==> src/rtl/imem_arbiter_if.sv <==
// imem_arbiter_if
//   One requester port of the instruction-ROM arbiter: request channel
//   (valid/ready/address) and response channel (valid/ready/data).
//   modport master : the requester (CPU fetch path or debug/loader path)
//   modport slave  : the arbiter side
//   Signals:
//     req_valid  requester -> arbiter  read request
//     req_ready  arbiter -> requester  request granted this cycle
//     req_addr   requester -> arbiter  ROM word address
//     rsp_valid  arbiter -> requester  response available
//     rsp_ready  requester -> arbiter  response consumed
//     rsp_data   arbiter -> requester  read data (FIFO head)
interface imem_arbiter_if #(
  parameter int ADDR_W = 11,
  parameter int DATA_W = 32
);
  logic              req_valid;
  logic              req_ready;
  logic [ADDR_W-1:0] req_addr;
  logic              rsp_valid;
  logic              rsp_ready;
  logic [DATA_W-1:0] rsp_data;

  modport master (
    output req_valid, req_addr, rsp_ready,
    input  req_ready, rsp_valid, rsp_data
  );

  modport slave (
    input  req_valid, req_addr, rsp_ready,
    output req_ready, rsp_valid, rsp_data
  );
endinterface

==> src/rtl/imem_arbiter.sv <==
// imem_arbiter
//   Shares a single-read-port, 1-cycle-latency instruction ROM between
//   port 0 (CPU fetch) and port 1 (debug/loader). One ROM read is issued
//   per cycle; each port gets its read data back in order through its own
//   2-entry response FIFO with valid/ready backpressure.
//   Ports:
//     clka       clock shared with the ROM
//     rsta       synchronous active-high reset
//     p0, p1     requester ports (imem_arbiter_if.slave)
//     rom_addra  ROM address (granted port's address, 0 when idle)
//     rom_rsta   ROM output reset, tied to rsta
//     rom_doa    ROM read data, valid the cycle after the address edge
//   Build option:
//     IMEM_ARB_FIXED_PRIO_EN  defined: port 0 always wins contention.
//                             undefined: round-robin between the ports.
module imem_arbiter #(
  parameter int ADDR_W = 11,
  parameter int DATA_W = 32
) (
  input  logic              clka,
  input  logic              rsta,
  imem_arbiter_if.slave     p0,
  imem_arbiter_if.slave     p1,
  output logic [ADDR_W-1:0] rom_addra,
  output logic              rom_rsta,
  input  logic [DATA_W-1:0] rom_doa
);

  logic [1:0]              w_req_valid;
  logic [1:0]              w_rsp_ready;
  logic [1:0]              w_push;
  logic [1:0]              w_pop;
  logic [1:0]              w_elig;
  logic [1:0]              w_cand;
  logic [1:0]              w_ready;
  logic [1:0]              w_grant;
  logic [1:0]              w_not_empty;
  logic [1:0][1:0]         w_cnt;
  logic [1:0][DATA_W-1:0]  w_rsp_data;
  logic                    w_favor0;

  // Outstanding-read tag: which port the ROM data of this cycle belongs to.
  logic                    r_tag_vld;
  logic                    r_tag_port;

  assign w_req_valid = {p1.req_valid, p0.req_valid};
  assign w_rsp_ready = {p1.rsp_ready, p0.rsp_ready};

  // Per-port response FIFO and eligibility.
  genvar gi;
  generate
    for (gi = 0; gi < 2; gi++) begin : g_port
      logic [DATA_W-1:0] r_mem [2];
      logic              r_wr_ptr;
      logic              r_rd_ptr;
      logic [1:0]        r_cnt;
      logic [1:0]        w_credit;

      assign w_push[gi]      = r_tag_vld && (r_tag_port == 1'(gi));
      assign w_not_empty[gi] = (r_cnt != 2'd0);
      assign w_pop[gi]       = w_not_empty[gi] && w_rsp_ready[gi];
      // Credit counts the in-flight read plus buffered entries, so a port
      // can never have more reads outstanding than its FIFO can hold.
      assign w_credit        = r_cnt + 2'(w_push[gi]);
      // At full credit a pop this cycle frees a slot just in time.
      assign w_elig[gi]      = (w_credit < 2'd2) || ((w_credit == 2'd2) && w_pop[gi]);
      assign w_cnt[gi]       = r_cnt;
      assign w_rsp_data[gi]  = r_mem[r_rd_ptr];

      always_ff @(posedge clka) begin
        if (rsta) begin
          r_wr_ptr <= 1'b0;
          r_rd_ptr <= 1'b0;
          r_cnt    <= 2'd0;
        end else begin
          if (w_push[gi]) r_wr_ptr <= ~r_wr_ptr;
          if (w_pop[gi])  r_rd_ptr <= ~r_rd_ptr;
          r_cnt <= r_cnt + 2'(w_push[gi]) - 2'(w_pop[gi]);
        end
      end

      // Storage has no reset; occupancy alone decides what is valid.
      always_ff @(posedge clka) begin
        if (w_push[gi]) r_mem[r_wr_ptr] <= rom_doa;
      end
    end
  endgenerate

  assign p0.rsp_valid = w_not_empty[0];
  assign p1.rsp_valid = w_not_empty[1];
  assign p0.rsp_data  = w_rsp_data[0];
  assign p1.rsp_data  = w_rsp_data[1];

`ifdef IMEM_ARB_FIXED_PRIO_EN
  assign w_favor0 = 1'b1;
`else
  // Last granted port; 1 out of reset so port 0 wins the first contention.
  logic r_last;

  always_ff @(posedge clka) begin
    if (rsta) begin
      r_last <= 1'b1;
    end else if (w_grant != 2'b00) begin
      r_last <= w_grant[1];
    end
  end

  assign w_favor0 = r_last;
`endif

  // A port is offered ready only if it is eligible and does not lose to a
  // contending port. Ready depends on the other port's valid, never its own.
  always_comb begin
    w_cand     = rsta ? 2'b00 : w_elig;
    w_ready    = 2'b00;
    w_ready[0] = w_cand[0] && (!(w_cand[1] && w_req_valid[1]) || w_favor0);
    w_ready[1] = w_cand[1] && (!(w_cand[0] && w_req_valid[0]) || !w_favor0);
    w_grant    = w_ready & w_req_valid;
  end

  assign p0.req_ready = w_ready[0];
  assign p1.req_ready = w_ready[1];

  always_comb begin
    rom_addra = '0;
    if (w_grant[0])      rom_addra = p0.req_addr;
    else if (w_grant[1]) rom_addra = p1.req_addr;
  end

  assign rom_rsta = rsta;

  always_ff @(posedge clka) begin
    if (rsta) begin
      r_tag_vld  <= 1'b0;
      r_tag_port <= 1'b0;
    end else begin
      r_tag_vld  <= w_grant[0] || w_grant[1];
      r_tag_port <= w_grant[1];
    end
  end

endmodule
==> src/flat_wrapper.sv <==
// flat-port wrapper written by rule: the top's interface ports become plain ports
module imem_arbiter_flat 
#(
  parameter int ADDR_W = 11,
  parameter int DATA_W = 32
)
  (clka, rsta, rom_addra, rom_rsta, rom_doa, p0_req_valid, p0_req_addr, p0_rsp_ready, p0_req_ready, p0_rsp_valid, p0_rsp_data, p1_req_valid, p1_req_addr, p1_rsp_ready, p1_req_ready, p1_rsp_valid, p1_rsp_data);
  imem_arbiter_if #(.ADDR_W(ADDR_W), .DATA_W(DATA_W)) p0_i ();
  imem_arbiter_if #(.ADDR_W(ADDR_W), .DATA_W(DATA_W)) p1_i ();
  input  logic clka;
  input  logic rsta;
  output logic [ADDR_W-1:0] rom_addra;
  output logic rom_rsta;
  input  logic [DATA_W-1:0] rom_doa;
  input wire logic [$bits(p0_i.req_valid)-1:0] p0_req_valid;
  input wire logic [$bits(p0_i.req_addr)-1:0] p0_req_addr;
  input wire logic [$bits(p0_i.rsp_ready)-1:0] p0_rsp_ready;
  output wire logic [$bits(p0_i.req_ready)-1:0] p0_req_ready;
  output wire logic [$bits(p0_i.rsp_valid)-1:0] p0_rsp_valid;
  output wire logic [$bits(p0_i.rsp_data)-1:0] p0_rsp_data;
  input wire logic [$bits(p1_i.req_valid)-1:0] p1_req_valid;
  input wire logic [$bits(p1_i.req_addr)-1:0] p1_req_addr;
  input wire logic [$bits(p1_i.rsp_ready)-1:0] p1_rsp_ready;
  output wire logic [$bits(p1_i.req_ready)-1:0] p1_req_ready;
  output wire logic [$bits(p1_i.rsp_valid)-1:0] p1_rsp_valid;
  output wire logic [$bits(p1_i.rsp_data)-1:0] p1_rsp_data;
  assign p0_i.req_valid = p0_req_valid;
  assign p0_i.req_addr = p0_req_addr;
  assign p0_i.rsp_ready = p0_rsp_ready;
  assign p0_req_ready = p0_i.req_ready;
  assign p0_rsp_valid = p0_i.rsp_valid;
  assign p0_rsp_data = p0_i.rsp_data;
  assign p1_i.req_valid = p1_req_valid;
  assign p1_i.req_addr = p1_req_addr;
  assign p1_i.rsp_ready = p1_rsp_ready;
  assign p1_req_ready = p1_i.req_ready;
  assign p1_rsp_valid = p1_i.rsp_valid;
  assign p1_rsp_data = p1_i.rsp_data;
  imem_arbiter #(.ADDR_W(ADDR_W), .DATA_W(DATA_W)) u_core (.clka(clka), .rsta(rsta), .p0(p0_i), .p1(p1_i), .rom_addra(rom_addra), .rom_rsta(rom_rsta), .rom_doa(rom_doa));
endmodule
==> config.mk <==
export PLATFORM = asap7
export DESIGN_NAME = imem_arbiter_flat
export DESIGN_NICKNAME = d
export VERILOG_FILES = /design/src/rtl/imem_arbiter_if.sv /design/src/rtl/imem_arbiter.sv /design/src/flat_wrapper.sv
export SDC_FILE = /design/constraint.sdc
export NUM_CORES = 1
export LEC_CHECK = 0
export ABC_AREA = 1
export BUFFER_PORTS_ARGS = -buffer_cell BUFx3_ASAP7_75t_R
export CAP_MARGIN = 25
export CORE_UTILIZATION = 51
export CORNER = TC
export DETAILED_ROUTE_END_ITERATION = 8
export PLACE_DENSITY = 0.8
export SLEW_MARGIN = 5
export SYNTH_ARGS = -nofsm -noshare
export SYNTH_HDL_FRONTEND = slang
export SYNTH_SLANG_ARGS = --single-unit
==> constraint.sdc <==
# times in ps, capacitances in fF
create_clock -name clka -period 350 [get_ports clka]
set_clock_uncertainty 20 [all_clocks]
set_input_delay 70 -clock clka [delete_from_list [all_inputs] [get_ports clka]]
set_output_delay 70 -clock clka [all_outputs]
set_load 3 [all_outputs]
# Word level (Yosys, flattened, before mapping)
# Memory sizes are Yosys's and may differ from the RTL's. A register that Yosys moved wholly into a read port is not among the register bits.
# Cells that the tools add are included.
# word_totals
latch_bits,0
register_bits,11
in_bits,60
mem_count,2
ram_bits,128
romBits,0
# classes
mul,0
eq_ne,2
bitwise,6
muxes,11
shift,0
n_addsub,4
n_reduce_logical,21
n_div,0
order_cmp,2
# memory_table
name,depth,word_bits,rd,rd_ports_with_merged_regs,write_ports,line_no,text
u_core.g_port[0].r_mem,2,32,1,1,1,imem_arbiter.sv:53,logic [DATA_W-1:0] r_mem [2];
u_core.g_port[1].r_mem,2,32,1,1,1,imem_arbiter.sv:53,
# op_table
op,n
11-bit 2-to-1 mux,2
1-bit logical AND,10
1-bit 2-to-1 mux,8
2-bit nonzero test,3
1-bit logical OR,5
1-bit NOT,5
2-bit by 1-bit adder with 2-bit output,2
"2-bit equality test, second input constant",2
"2-bit less-than comparator, second input constant",2
2-bit by 1-bit subtractor with 2-bit output,2
1-bit logical NOT,3
2-bit AND,1
2-bit 2-to-1 mux,1

# Logic depth before layout (Yosys ltp)
# Gate-level depths: netlist of run 1.
# logic_depth
depth_word,14
ltp_mapped,9
ltp_nobuf,8

# Worst setup path before layout of run 1
# Ideal clock, no wire load.
# synth_path
path_type,flip-flop to output port
start,register u_core.r_tag_port
end,output port rom_addra[0]
arrival_time_ps,263.4
n_path_buf,1
slack_ps,-3.4
stages_incl_launch_ff,9
cell_sequence,DFFHQNx1 > NOR2x2 > XOR2x2 > NAND2x1 > AOI21x1 > NOR2x2 > BUFx12f > NAND3x1 > NAND2x2
# synth_between
elab_cells_between_ends,25
cone_classes,2 x add/sub; 2 x order compare; 2 x eq/ne; 3 x mux; 2 x bitwise; 14 x reduce/logical
# synth_rtl
element,line_no,text
start: declaration,imem_arbiter.sv:44,logic r_tag_port;
start signal: assignment,imem_arbiter.sv:138,r_tag_port <= w_grant[1];
1-bit logical AND,imem_arbiter.sv:59,assign w_push[gi] = r_tag_vld && (r_tag_port == 1'(gi));
2-bit by 1-bit adder with 2-bit output,imem_arbiter.sv:64,assign w_credit = r_cnt + 2'(w_push[gi]);
2-bit equality test,imem_arbiter.sv:66,assign w_elig[gi] = (w_credit < 2'd2) || ((w_credit == 2'd2) && w_pop[gi]);
1-bit logical AND,imem_arbiter.sv:66,
1-bit logical OR,imem_arbiter.sv:66,
2-bit 2-to-1 mux *,imem_arbiter.sv:114,w_cand = rsta ? 2'b00 : w_elig;
1-bit logical AND,imem_arbiter.sv:116,w_ready[0] = w_cand[0] && (!(w_cand[1] && w_req_valid[1]) || w_favor0);
1-bit logical NOT,imem_arbiter.sv:116,
1-bit logical OR,imem_arbiter.sv:116,
1-bit logical AND *,imem_arbiter.sv:116,
named net p0_req_ready,flat_wrapper.sv:18,output wire logic [$bits(p0_i.req_ready)-1:0] p0_req_ready;
2-bit AND *,imem_arbiter.sv:118,w_grant = w_ready & w_req_valid;
11-bit 2-to-1 mux *,imem_arbiter.sv:126,if (w_grant[0]) rom_addra = p0.req_addr;
end: declaration,flat_wrapper.sv:12,output logic [ADDR_W-1:0] rom_addra;
# The timed path passes the listed nets; every way through them passes the cells marked *.

# Worst setup path after layout of run 1
# layout_path
start,register u_core.r_tag_port
end,output port rom_addra[8]
# layout_between
elab_chain_len,14
elab_cells_between_ends,25
cone_classes,2 x add/sub; 2 x order compare; 2 x eq/ne; 3 x mux; 2 x bitwise; 14 x reduce/logical
# layout_lines
element,line_no,text
1-bit NOT,imem_arbiter.sv:59,
1-bit logical AND,imem_arbiter.sv:59,
2-bit by 1-bit adder with 2-bit output,imem_arbiter.sv:64,
2-bit equality test,imem_arbiter.sv:66,
1-bit logical AND,imem_arbiter.sv:66,
1-bit logical OR,imem_arbiter.sv:66,
2-bit 2-to-1 mux *,imem_arbiter.sv:114,
1-bit logical AND,imem_arbiter.sv:117,w_ready[1] = w_cand[1] && (!(w_cand[0] && w_req_valid[0]) || !w_favor0);
1-bit logical NOT,imem_arbiter.sv:117,
1-bit logical OR,imem_arbiter.sv:117,
1-bit logical AND,imem_arbiter.sv:117,
2-bit AND *,imem_arbiter.sv:118,
11-bit 2-to-1 mux,imem_arbiter.sv:127,else if (w_grant[1]) rom_addra = p1.req_addr;
11-bit 2-to-1 mux *,imem_arbiter.sv:126,
# Mark *: on every way between the ends. The rest lies on a longest branch, timed or not.

==> impl_metrics.py, run 1 <==
metrics = {
    "clocking": {
        "clock_path_buffers": 2,
        "clock-sinks": 141,
        "cts-root-buf": "BUFx4",
        "cts_tree": "built",
        "clk_latency_ps": 83,
        "cts_buffers": 17,
        "clk_pin_slew_worst_paths_ps": 15,
        "htree_levels": 4,
    },
    "setup_path": {
        "crit_family": "flip-flops",
        "worst-path-buf-inv": 3,
        "crit_arrival_ps": 351,
        "cpPeakStageDelay_ps": 74,
        "path_cells": "INVx4, NOR3x2, XOR2x2, AOI21x1, NOR2x2, BUFx6f, NAND3x1, NAND2x2, BUFx3",
        "rrSetupSlack_ps": 58,
        "cp_max_fo": 5,
        "critPathRequiredTime_ps": 260,
        "cp_slowest_cell": "DFFHQNx2",
        "end_kind": "primary output",
        "critPathKind": "reg -> out",
        "cp-start-kind": "flop",
    },
    "drt": {
        "drtPass1Iterations": 3,
        "drt_drc_violations_left": 0,
        "m2_length_um": 714,
        "m4_length_um": 158,
        "m3_length_um": 902,
        "drt-vias-per-instance": 6.34,
        "wl_per_cell_um": 1.75,
        "vias": 6729,
        "drt.antenna.violating_nets": 0,
        "drt-initial-drc-count": 123,
        "totalWireLength_mm": 1.85,
    },
    "placement": {
        "gp_congestion": 0.531,
        "dp_hpwl_mm": 1.17,
        "placed_area_sq_um": 110,
        "io_buffers": 139,
    },
    "global_route": {
        "grt_max_degree": 57,
        "grt_pass1_vias": 6366,
        "gr-total-overflow": 0,
        "grt_pass1_wl_mm": 2.86,
        "grt_use_total": 0.0885,
    },
    "sta": {
        "setup_violations": 35,
        "post-route-min-period_ps": 441,
        "relSlewSlack": 0.659,
        "timing.final.ws_setup_ps": -90.9,
        "fin_crit_sh": 1.26,
        "tightest_slew_ps": 109,
        "slew_viol_final": 0,
        "fmax_mhz": 2270,
        "hold_viol": 0,
        "rsz0062_at_grt": "yes",
    },
    "floorplanning": {
        "core.rowCount": 50,
        "die_area_sq_um": 246,
        "die_h_um": 15.7,
        "initial_utilization": 0.518,
        "die_w_um": 15.7,
        "core_area_sq_um": 184,
        "ios": 140,
    },
    "yosys": {
        "synth_nets": 809,
        "synth_top_flop_cell": "DFFHQNx1",
        "yosys.area_share.simple": 0.263,
        "synthCells": 749,
        "netlist_area_sq_um": 95.6,
        "synth_compound_area_frac": 0.215,
        "ys_seq_area_frac": 0.430,
        "yosysTopAreaCellShare": 0.430,
        "synthAdderAreaFrac": 0,
        "synth_comb_area_leader": "simple AND/OR/NAND/NOR gates",
        "ys_types": 23,
        "async_reset_ff_frac": 0,
        "syn_avg_cell_area_sq_um": 0.128,
        "synth_top_cell_by_area": "DFFHQNx1",
        "synth-xor-area-share": 0.00854,
        "yosys-top-cells-area": "DFFHQNx1 (43%), AO21x1 (12%), NOR2x1 (9.2%), OA21x2 (7.7%), NAND2x1 (6.8%)",
        "ys_seq_elements": 141,
        "yosys_warnings": 1,
    },
    "run_status": {
        "status": "finished, violations left",
        "violations": "negative setup slack",
    },
    "pwr": {
        "irDropWorstVdd_v": 0.00622,
        "power.density_nw_per_um2": 20700,
        "p_total_uw": 2600,
        "p_leak_uw": 0.121,
    },
    "finish": {
        "post-route-util": 0.681,
        "design_area_sq_um": 126,
        "fin_nets": 1008,
        "area_growth_pct": 31.5,
        "final_common_cell": "BUFx3",
        "antenna_cells": 0,
        "layout_common_cells": "BUFx3 (139), DFFHQNx1 (136), AO21x1 (132)",
        "drive_gt1_frac": 0.399,
        "nFillCells": 877,
    },
    "hold_path": {
        "hold_path_class": "in -> reg",
    },
    "flow_run": {
        "cap_violations": 0,
    },
}
worst reg2reg max path: stages, from the launching register on:
cell and delay (ps):
DFFHQNx2 74, INVx4 21, NOR3x2 20, XOR2x2 41, AOI21x1 17, NOR2x2 20, BUFx6f 23, BUFx3 18
AOI21x1 12, NAND2x2 16
cells in the mapped netlist (8+ instances only):
master,count
AOI21x1,8
OA21x2,72
DFFHQNx1,141
AO21x1,132
NAND2x2,14
NAND3x1,22
INVx1,77
NOR2x1,101
AND3x1,38
NAND2x1,74
BUFx2,44
timing repair:
action,CTS,global route
hold endpoints to repair,98,1
setup endpoints to repair,66,61
cloned,0,9
hold buffers,32,1
resized for setup,15,84
pin swaps,2,8
setup buffers,4,12
cells by family after synthesis:
logic type	after synthesis
AOI/OAI and AO/OA	217
xor gates and xnor gates	5
buffers and inverters	130
DFF	141
and+or+nand+nor	256
per-layer routing:
layer | part of all wire | vias to the layer above | GRT usage
M6 | 0 | 0 | 0
M5 | 0.042 | 0 | 0.0332
M7 | 0 | - | 0
M1 | - | 2802 | -
M3 | 0.49 | 317 | 0.174
M2 | 0.39 | 3519 | 0.190
M4 | 0.085 | 91 | 0.0351
sequential cells by signal (all words and copies together) (netlist names), named ones only:
signal,flops
u_core.g_port.r_mem,128
u_core.g_port.r_cnt,4
u_core.g_port.r_rd_ptr,2
u_core.g_port.r_wr_ptr,2
u_core.r_last,1
u_core.r_tag_port,1
u_core.r_tag_vld,1
through the flow:
stage               std cells  setup TNS [ps]  setup slack (ps)  hold WS, ps
CTS                      1039           -1113             -91.2         3.35
floorplan                 749               0             0.213         44.0
global route             1061           -1899              -107         1.59
detailed placement        971            -122             -13.1         45.2
global placement          971           -84.5             -8.98         45.2
finish                   1061           -1311             -90.9         6.02
where the power goes:
part / switching (uW) / internal [uW]
sequential: 129 / 831
combinational: 483 / 608
clock: 189 / 359
total: 801 / 1800
layout make-up:
type / count / area, sq um / share of cell area
clock inverters: 3 / 0.292 / 0.00232
inverters: 78 / 3.48 / 0.0277
flip-flops and latches: 141 / 41.2 / 0.328
clock buffers: 29 / 6.01 / 0.0478
well taps: 100 / 2.92 / 0.0232
repair buffers: 232 / 24.3 / 0.193
multi-input cells: 478 / 47.5 / 0.378
final timing paths:
check | startpoint | to | cells past startpoint
max | u_core.r_tag_port$_SDFF_PP0_ | rom_addra[8] | 9
min | rsta | u_core.g_port[0].r_cnt[0]$_SDFF_PP0_ | 3
min reg2reg | u_core.g_port[0].r_rd_ptr$_SDFFE_PP0P_ | flop | 1
max reg2reg | u_core.r_tag_port$_SDFF_PP0_ | u_core.r_last$_SDFFE_PP1P_ | 9
Note: power is estimated with default switching activity, not from simulation.
==> run 2: changes to the inputs <==
--- a/config.mk
+++ b/config.mk
@@ -8,10 +8,10 @@
 export ABC_AREA = 1
 export BUFFER_PORTS_ARGS = -buffer_cell BUFx3_ASAP7_75t_R
 export CAP_MARGIN = 25
-export CORE_UTILIZATION = 51
+export CORE_UTILIZATION = 35
 export CORNER = TC
 export DETAILED_ROUTE_END_ITERATION = 8
-export PLACE_DENSITY = 0.8
+export PLACE_DENSITY = 0.6
 export SLEW_MARGIN = 5
 export SYNTH_ARGS = -nofsm -noshare
 export SYNTH_HDL_FRONTEND = slang
==> run 2 against run 1 <==
The flow still finishes with violations (negative setup slack). Fmax fell by 0.52%. Non-clock buffer count rose by 4. Clock power fell by 4%. First-iteration DRC count fell by 33%. Die area rose by 39%. Sequential share of layout area fell by 0.77 points. Worst setup slack got worse by 2.3 ps. Utilization fell by 20 points. Critical path depth rose by 2. Via count fell by 0.49%. Worst hold slack got worse by 0.86 ps.
==> impl_metrics.py, run 2 (synthesis results as in run 1) <==
metrics = {
    "setup_path": {
        "path_cells": "INVx4, NOR2x2, BUFx3, NOR2x1, OAI21x1, AOI21x1, NOR2x2, BUFx6f, NAND3x1, NAND2x2, BUFx3",
        "cpPeakStageDelay_ps": 74,
        "cp_max_fo": 10,
        "end_kind": "primary output",
        "cp-start-kind": "flop",
        "critPathRequiredTime_ps": 260,
        "cp_slowest_cell": "DFFHQNx2",
        "crit_arrival_ps": 353,
        "critPathKind": "reg -> out",
    },
    "finish": {
        "area_growth_pct": 34.7,
        "top_regs": "u_core.g_port.r_mem: 128 flops, u_core.g_port.r_cnt: 4 flops",
        "largest_register": "u_core.g_port.r_mem",
        "design_area_sq_um": 129,
        "layout_common_cells": "BUFx3 (148), DFFHQNx1 (137), AO21x1 (132)",
        "antenna_cells": 0,
        "post-route-util": 0.482,
        "largest_reg_flops": 128,
        "fin_nets": 1012,
        "final_common_cell": "BUFx3",
        "drive_gt1_frac": 0.429,
    },
    "sta": {
        "fmax_mhz": 2260,
        "hold_slack_ps": 5.16,
        "setup_violations": 51,
        "post-route-min-period_ps": 443,
        "slew_viol_final": 0,
        "timing.final.ws_setup_ps": -93.2,
        "rsz0062_at_grt": "yes",
        "tightest_slew_ps": 98.9,
        "relSlewSlack": 0.691,
        "hold_viol": 0,
        "fin_crit_sh": 1.27,
    },
    "clocking": {
        "clk_pin_slew_worst_paths_ps": 17,
        "clock_path_buffers": 2,
        "clk_latency_ps": 83,
        "clock-sinks": 141,
        "htree_levels": 4,
        "cts_buffers": 17,
        "cts_tree": "built",
        "cts-root-buf": "BUFx4",
    },
    "global_route": {
        "grt_use_total": 0.0716,
        "grt_pass1_vias": 6323,
        "grt_max_degree": 53,
        "grt_pass1_wl_mm": 3.15,
        "gr-total-overflow": 0,
    },
    "drt": {
        "vias": 6696,
        "m4_length_um": 149,
        "m2_length_um": 880,
        "drt.antenna.violating_nets": 0,
        "drt-vias-per-instance": 6.17,
        "drt_drc_violations_left": 0,
        "drt-initial-drc-count": 82,
        "m3_length_um": 981,
        "drtPass1Iterations": 3,
        "wl_per_cell_um": 1.92,
        "totalWireLength_mm": 2.08,
    },
    "flow_run": {
        "cap_violations": 0,
    },
    "floorplanning": {
        "initial_utilization": 0.358,
        "ios": 140,
        "core_area_sq_um": 267,
        "die_w_um": 18.5,
        "die_area_sq_um": 343,
        "die_h_um": 18.5,
        "core.rowCount": 60,
    },
    "pwr": {
        "power.density_nw_per_um2": 20300,
        "p_leak_uw": 0.126,
        "irDropWorstVdd_v": 0.00945,
    },
    "placement": {
        "dp_hpwl_mm": 1.30,
        "gp_congestion": 0.518,
        "io_buffers": 139,
        "placed_area_sq_um": 111,
    },
    "hold_path": {
        "hold_path_class": "in -> reg",
    },
    "run_status": {
        "violations": "negative setup slack",
        "status": "finished, violations left",
    },
}
run 2: cell types whose count changed in the layout (fill, tap and decap cells not counted), sizes merged:
cell	change
BUF	-3
CKINVDC	+2
INV	+5
run 2: area by class of cell:
class	count	area [sq um]
clock buffer	22	4.87
fill	1407	138
inverter	78	3.47
sequential	141	41.2
multi-input combinational	478	49.0
clock inverter	10	1.49
timing repair buffer	236	25.2
tap	120	3.50
run 2: per-stage QoR:
stage / TNS [ps] / cells / worst slack [ps] / total power (uW)
2_1_floorplan: 0 / 749 / 0.213 / 1670
3_3_place_gp: -130 / 1001 / -13.5 / 1950
3_5_place_dp: -141 / 1001 / -14.3 / 1950
4_1_cts: -1188 / 1075 / -95.9 / 2540
5_1_grt: -2135 / 1085 / -108 / 2690
6_report: -1398 / 1085 / -93.2 / 2610
run 2: final timing paths:
kind	slack, ps	end	cells past startpoint	start
worst min-delay path	5	u_core.g_port[0].r_mem[0][26]$_DFFE_PP_	3	rom_doa[26]
worst max-delay path	-93	rom_addra[1]	11	u_core.r_tag_port$_SDFF_PP0_
worst max register to register	54	u_core.r_tag_vld$_SDFF_PP0_	10	u_core.g_port[1].r_cnt[0]$_SDFF_PP0_
worst min register to register	45	u_core.g_port[0].r_mem[1][16]$_DFFE_PP_	2	u_core.g_port[0].r_mem[1][16]$_DFFE_PP_
run 2: report_power, final:
group	switching (uW)	internal (uW)	leakage, uW
Clock	217	311	0.00873
Sequential	135	829	0.0322
Combinational	496	620	0.0846
run 2: critical path: cells and delay by family (launching register included):
kind	cells	cell delay (ps)
buffers and inverters	4	87
AOI/OAI and AO/OA	2	34
DFF	1	74
and+or+nand+nor	5	71
run 2: routing by layer:
| layer | part of all wire | global-route usage |
|---|---|---|
| M5 | 0.033 | 0.0229 |
| M4 | 0.072 | 0.0275 |
| M7 | 0 | 0 |
| M3 | 0.47 | 0.139 |
| M6 | 0 | 0 |
| M2 | 0.42 | 0.161 |
run 2: timing repair:
action,4_1_cts,5_1_grt
cloned,6,6
pin swaps,1,5
endpoints found under the setup margin,66,74
gates resized for setup,41,71
hold endpoints to repair,105,0
setup buffers,4,4
hold buffers,32,0
==> run 3: changes to the inputs <==
--- a/config.mk
+++ b/config.mk
@@ -8,9 +8,12 @@
 export ABC_AREA = 1
 export BUFFER_PORTS_ARGS = -buffer_cell BUFx3_ASAP7_75t_R
 export CAP_MARGIN = 25
+export CORE_MARGIN = 1.5
 export CORE_UTILIZATION = 35
 export CORNER = TC
 export DETAILED_ROUTE_END_ITERATION = 8
+export GPL_TIMING_DRIVEN = 0
+export MAX_ROUTING_LAYER = M5
 export PLACE_DENSITY = 0.6
 export SLEW_MARGIN = 5
 export SYNTH_ARGS = -nofsm -noshare
==> run 3 against run 2 <==
The run still ends with negative setup slack unresolved. Total power barely moved. Sequential power is essentially flat. Design area increased by 3.2%. Register-to-register slack got worse by 34 ps. Sequential share of layout area shrank 1.0 points. Fmax decreased by 1.8%. Critical endpoint is now rom_addra[6]. Largest cell class unchanged.
==> impl_metrics.py, run 3 (synthesis results as in run 1) <==
metrics = {
    "run_status": {
        "violations": "negative setup slack",
        "status": "finished, violations left",
    },
    "placement": {
        "io_buffers": 136,
        "gp_congestion": 0.583,
        "dp_hpwl_mm": 1.59,
    },
    "sta": {
        "rsz0062_at_grt": "yes",
        "timing.final.ws_setup_ps": -101,
        "hold_viol": 0,
        "hold_slack_ps": 3.77,
        "slew_viol_final": 0,
        "post-route-min-period_ps": 451,
        "fin_setup_tns_ps": -1497,
        "relSlewSlack": 0.781,
        "tightest_slew_ps": 70.0,
        "setup_violations": 58,
        "fmax_mhz": 2220,
        "fin_crit_sh": 1.29,
    },
    "setup_path": {
        "cp_max_fo": 4,
        "critPathKind": "reg -> out",
        "r2r-end": "u_core.g_port[1].r_mem[0][12]$_DFFE_PP_",
        "cp-start-kind": "flop",
        "end_kind": "primary output",
        "rrSetupSlack_ps": 20,
        "crit_arrival_ps": 361,
        "r2r_start": "u_core.r_tag_port$_SDFF_PP0_",
        "critPathRequiredTime_ps": 260,
        "reg2reg_depth": 9,
    },
    "finish": {
        "layout_common_cells": "DFFHQNx1 (139), AO21x1 (132), BUFx3 (121)",
        "antenna_cells": 0,
        "largest_reg_flops": 128,
        "fin_nets": 1048,
        "top_regs": "u_core.g_port.r_mem: 128 flops, u_core.g_port.r_cnt: 4 flops",
        "area_growth_pct": 39.0,
        "nFillCells": 1356,
        "final_common_cell": "DFFHQNx1",
        "drive_gt1_frac": 0.455,
        "largest_register": "u_core.g_port.r_mem",
    },
    "flow_run": {
        "cap_violations": 0,
    },
    "floorplanning": {
        "ios": 140,
        "core.rowCount": 60,
        "initial_utilization": 0.358,
        "core_area_sq_um": 267,
        "die_h_um": 19.5,
        "die_w_um": 19.5,
        "die_area_sq_um": 381,
    },
    "drt": {
        "drt.antenna.violating_nets": 0,
        "wl_per_cell_um": 2.05,
        "drt-vias-per-instance": 6.24,
        "totalWireLength_mm": 2.30,
        "vias": 6994,
        "drtPass1Iterations": 4,
        "drt-initial-drc-count": 69,
        "drt_drc_violations_left": 0,
    },
    "pwr": {
        "power.density_nw_per_um2": 19600,
        "p_leak_uw": 0.133,
        "irDropWorstVdd_v": 0.00864,
    },
    "clocking": {
        "htree_levels": 4,
        "clock_path_buffers": 2,
        "clk_latency_ps": 83,
        "clock-sinks": 141,
        "cts_tree": "built",
        "clk_pin_slew_worst_paths_ps": 15,
        "cts-root-buf": "BUFx4",
        "cts_buffers": 17,
    },
    "global_route": {
        "grt_pass1_wl_mm": 3.32,
        "grt_use_total": 0.0885,
        "gr-total-overflow": 0,
        "grt_max_degree": 17,
        "grt_pass1_vias": 6443,
    },
    "hold_path": {
        "hold_path_class": "in -> reg",
        "hold_depth": 3,
        "hold-path-endpoint": "u_core.g_port[1].r_rd_ptr$_SDFFE_PP0P_",
        "worstHoldStart": "p1_rsp_ready",
    },
}
==> run 3: layout make-up <==
cell class	count	area, sq um	share of cell area
flip-flops and latches	141	41.1	0.310
clock inverters	8	0.642	0.00483
repair buffers	220	23.4	0.177
well taps	120	3.50	0.0264
multi-input cells	478	49.6	0.374
inverters	78	3.47	0.0261
plain buffers	52	6.56	0.0494
clock buffers	24	4.42	0.0333
==> run 3: per-layer routing <==
| layer | track usage | wire length [um] | vias to the layer above |
|---|---|---|---|
| M2 | 0.158 | 954 | 3664 |
| M7 | - | 0 | - |
| M5 | 0.0260 | 98 | 0 |
| M1 | - | - | 2881 |
| M4 | 0.0266 | 211 | 86 |
| M3 | 0.124 | 1040 | 363 |
| M6 | - | 0 | 0 |
==> run 3: per-stage QoR <==
step           area [sq um]  utilization  std cells  power (uW)  setup slack [ps]
3_3_place_gp            111        0.416       1005        1940             -35.6
2_1_floorplan          95.6            -        749        1670             0.213
6_report                133        0.498       1121        2610              -101
5_1_grt                 133        0.498       1121        2690              -116
4_1_cts                 121        0.453       1081        2430              -102
3_5_place_dp            111        0.416       1005        1950             -35.8
==> run 3: how the worst max path moves through the flow <==
stage | cells after the start | endpoint | startpoint | slack [ps]
global route | 10 | rom_addra[10] | u_core.r_tag_port$_SDFF_PP0_ | -116
detailed placement | 10 | rom_addra[9] | u_core.r_tag_port$_SDFF_PP0_ | -36
floorplan | 8 | rom_addra[0] | u_core.r_tag_vld$_SDFF_PP0_ | 0.2
global placement | 10 | rom_addra[0] | u_core.r_tag_port$_SDFF_PP0_ | -36
finish | 10 | rom_addra[6] | u_core.r_tag_port$_SDFF_PP0_ | -101
CTS | 10 | rom_addra[2] | u_core.r_tag_port$_SDFF_PP0_ | -102
==> run 3: power by group <==
group / switching (uW) / internal (uW) / leakage (uW)
Clock: 193 / 264 / 0.00715
Sequential: 138 / 830 / 0.0321
Combinational: 517 / 664 / 0.0941
==> run 3: repair_timing <==
| action | CTS | global route |
|---|---|---|
| resized for setup | 39 | 152 |
| pin swaps | 6 | 8 |
| hold buffers | 33 | 3 |
| gates cloned | 1 | 13 |
| setup buffers | 10 | 24 |
| endpoints found under the setup margin | 77 | 71 |
| hold endpoints to repair | 102 | 2 |
==> run 3: worst max-delay path, cell delays in order, from the launching register on <==
cell and delay [ps]:
DFFHQNx2 72, BUFx6f 26, NOR2x2 15, NAND2x2 16, XNOR2x1 27, OAI21x1 21
NOR2x2 21, BUFx3 29, NAND3x1 16, NAND2x1 11, BUFx3 22
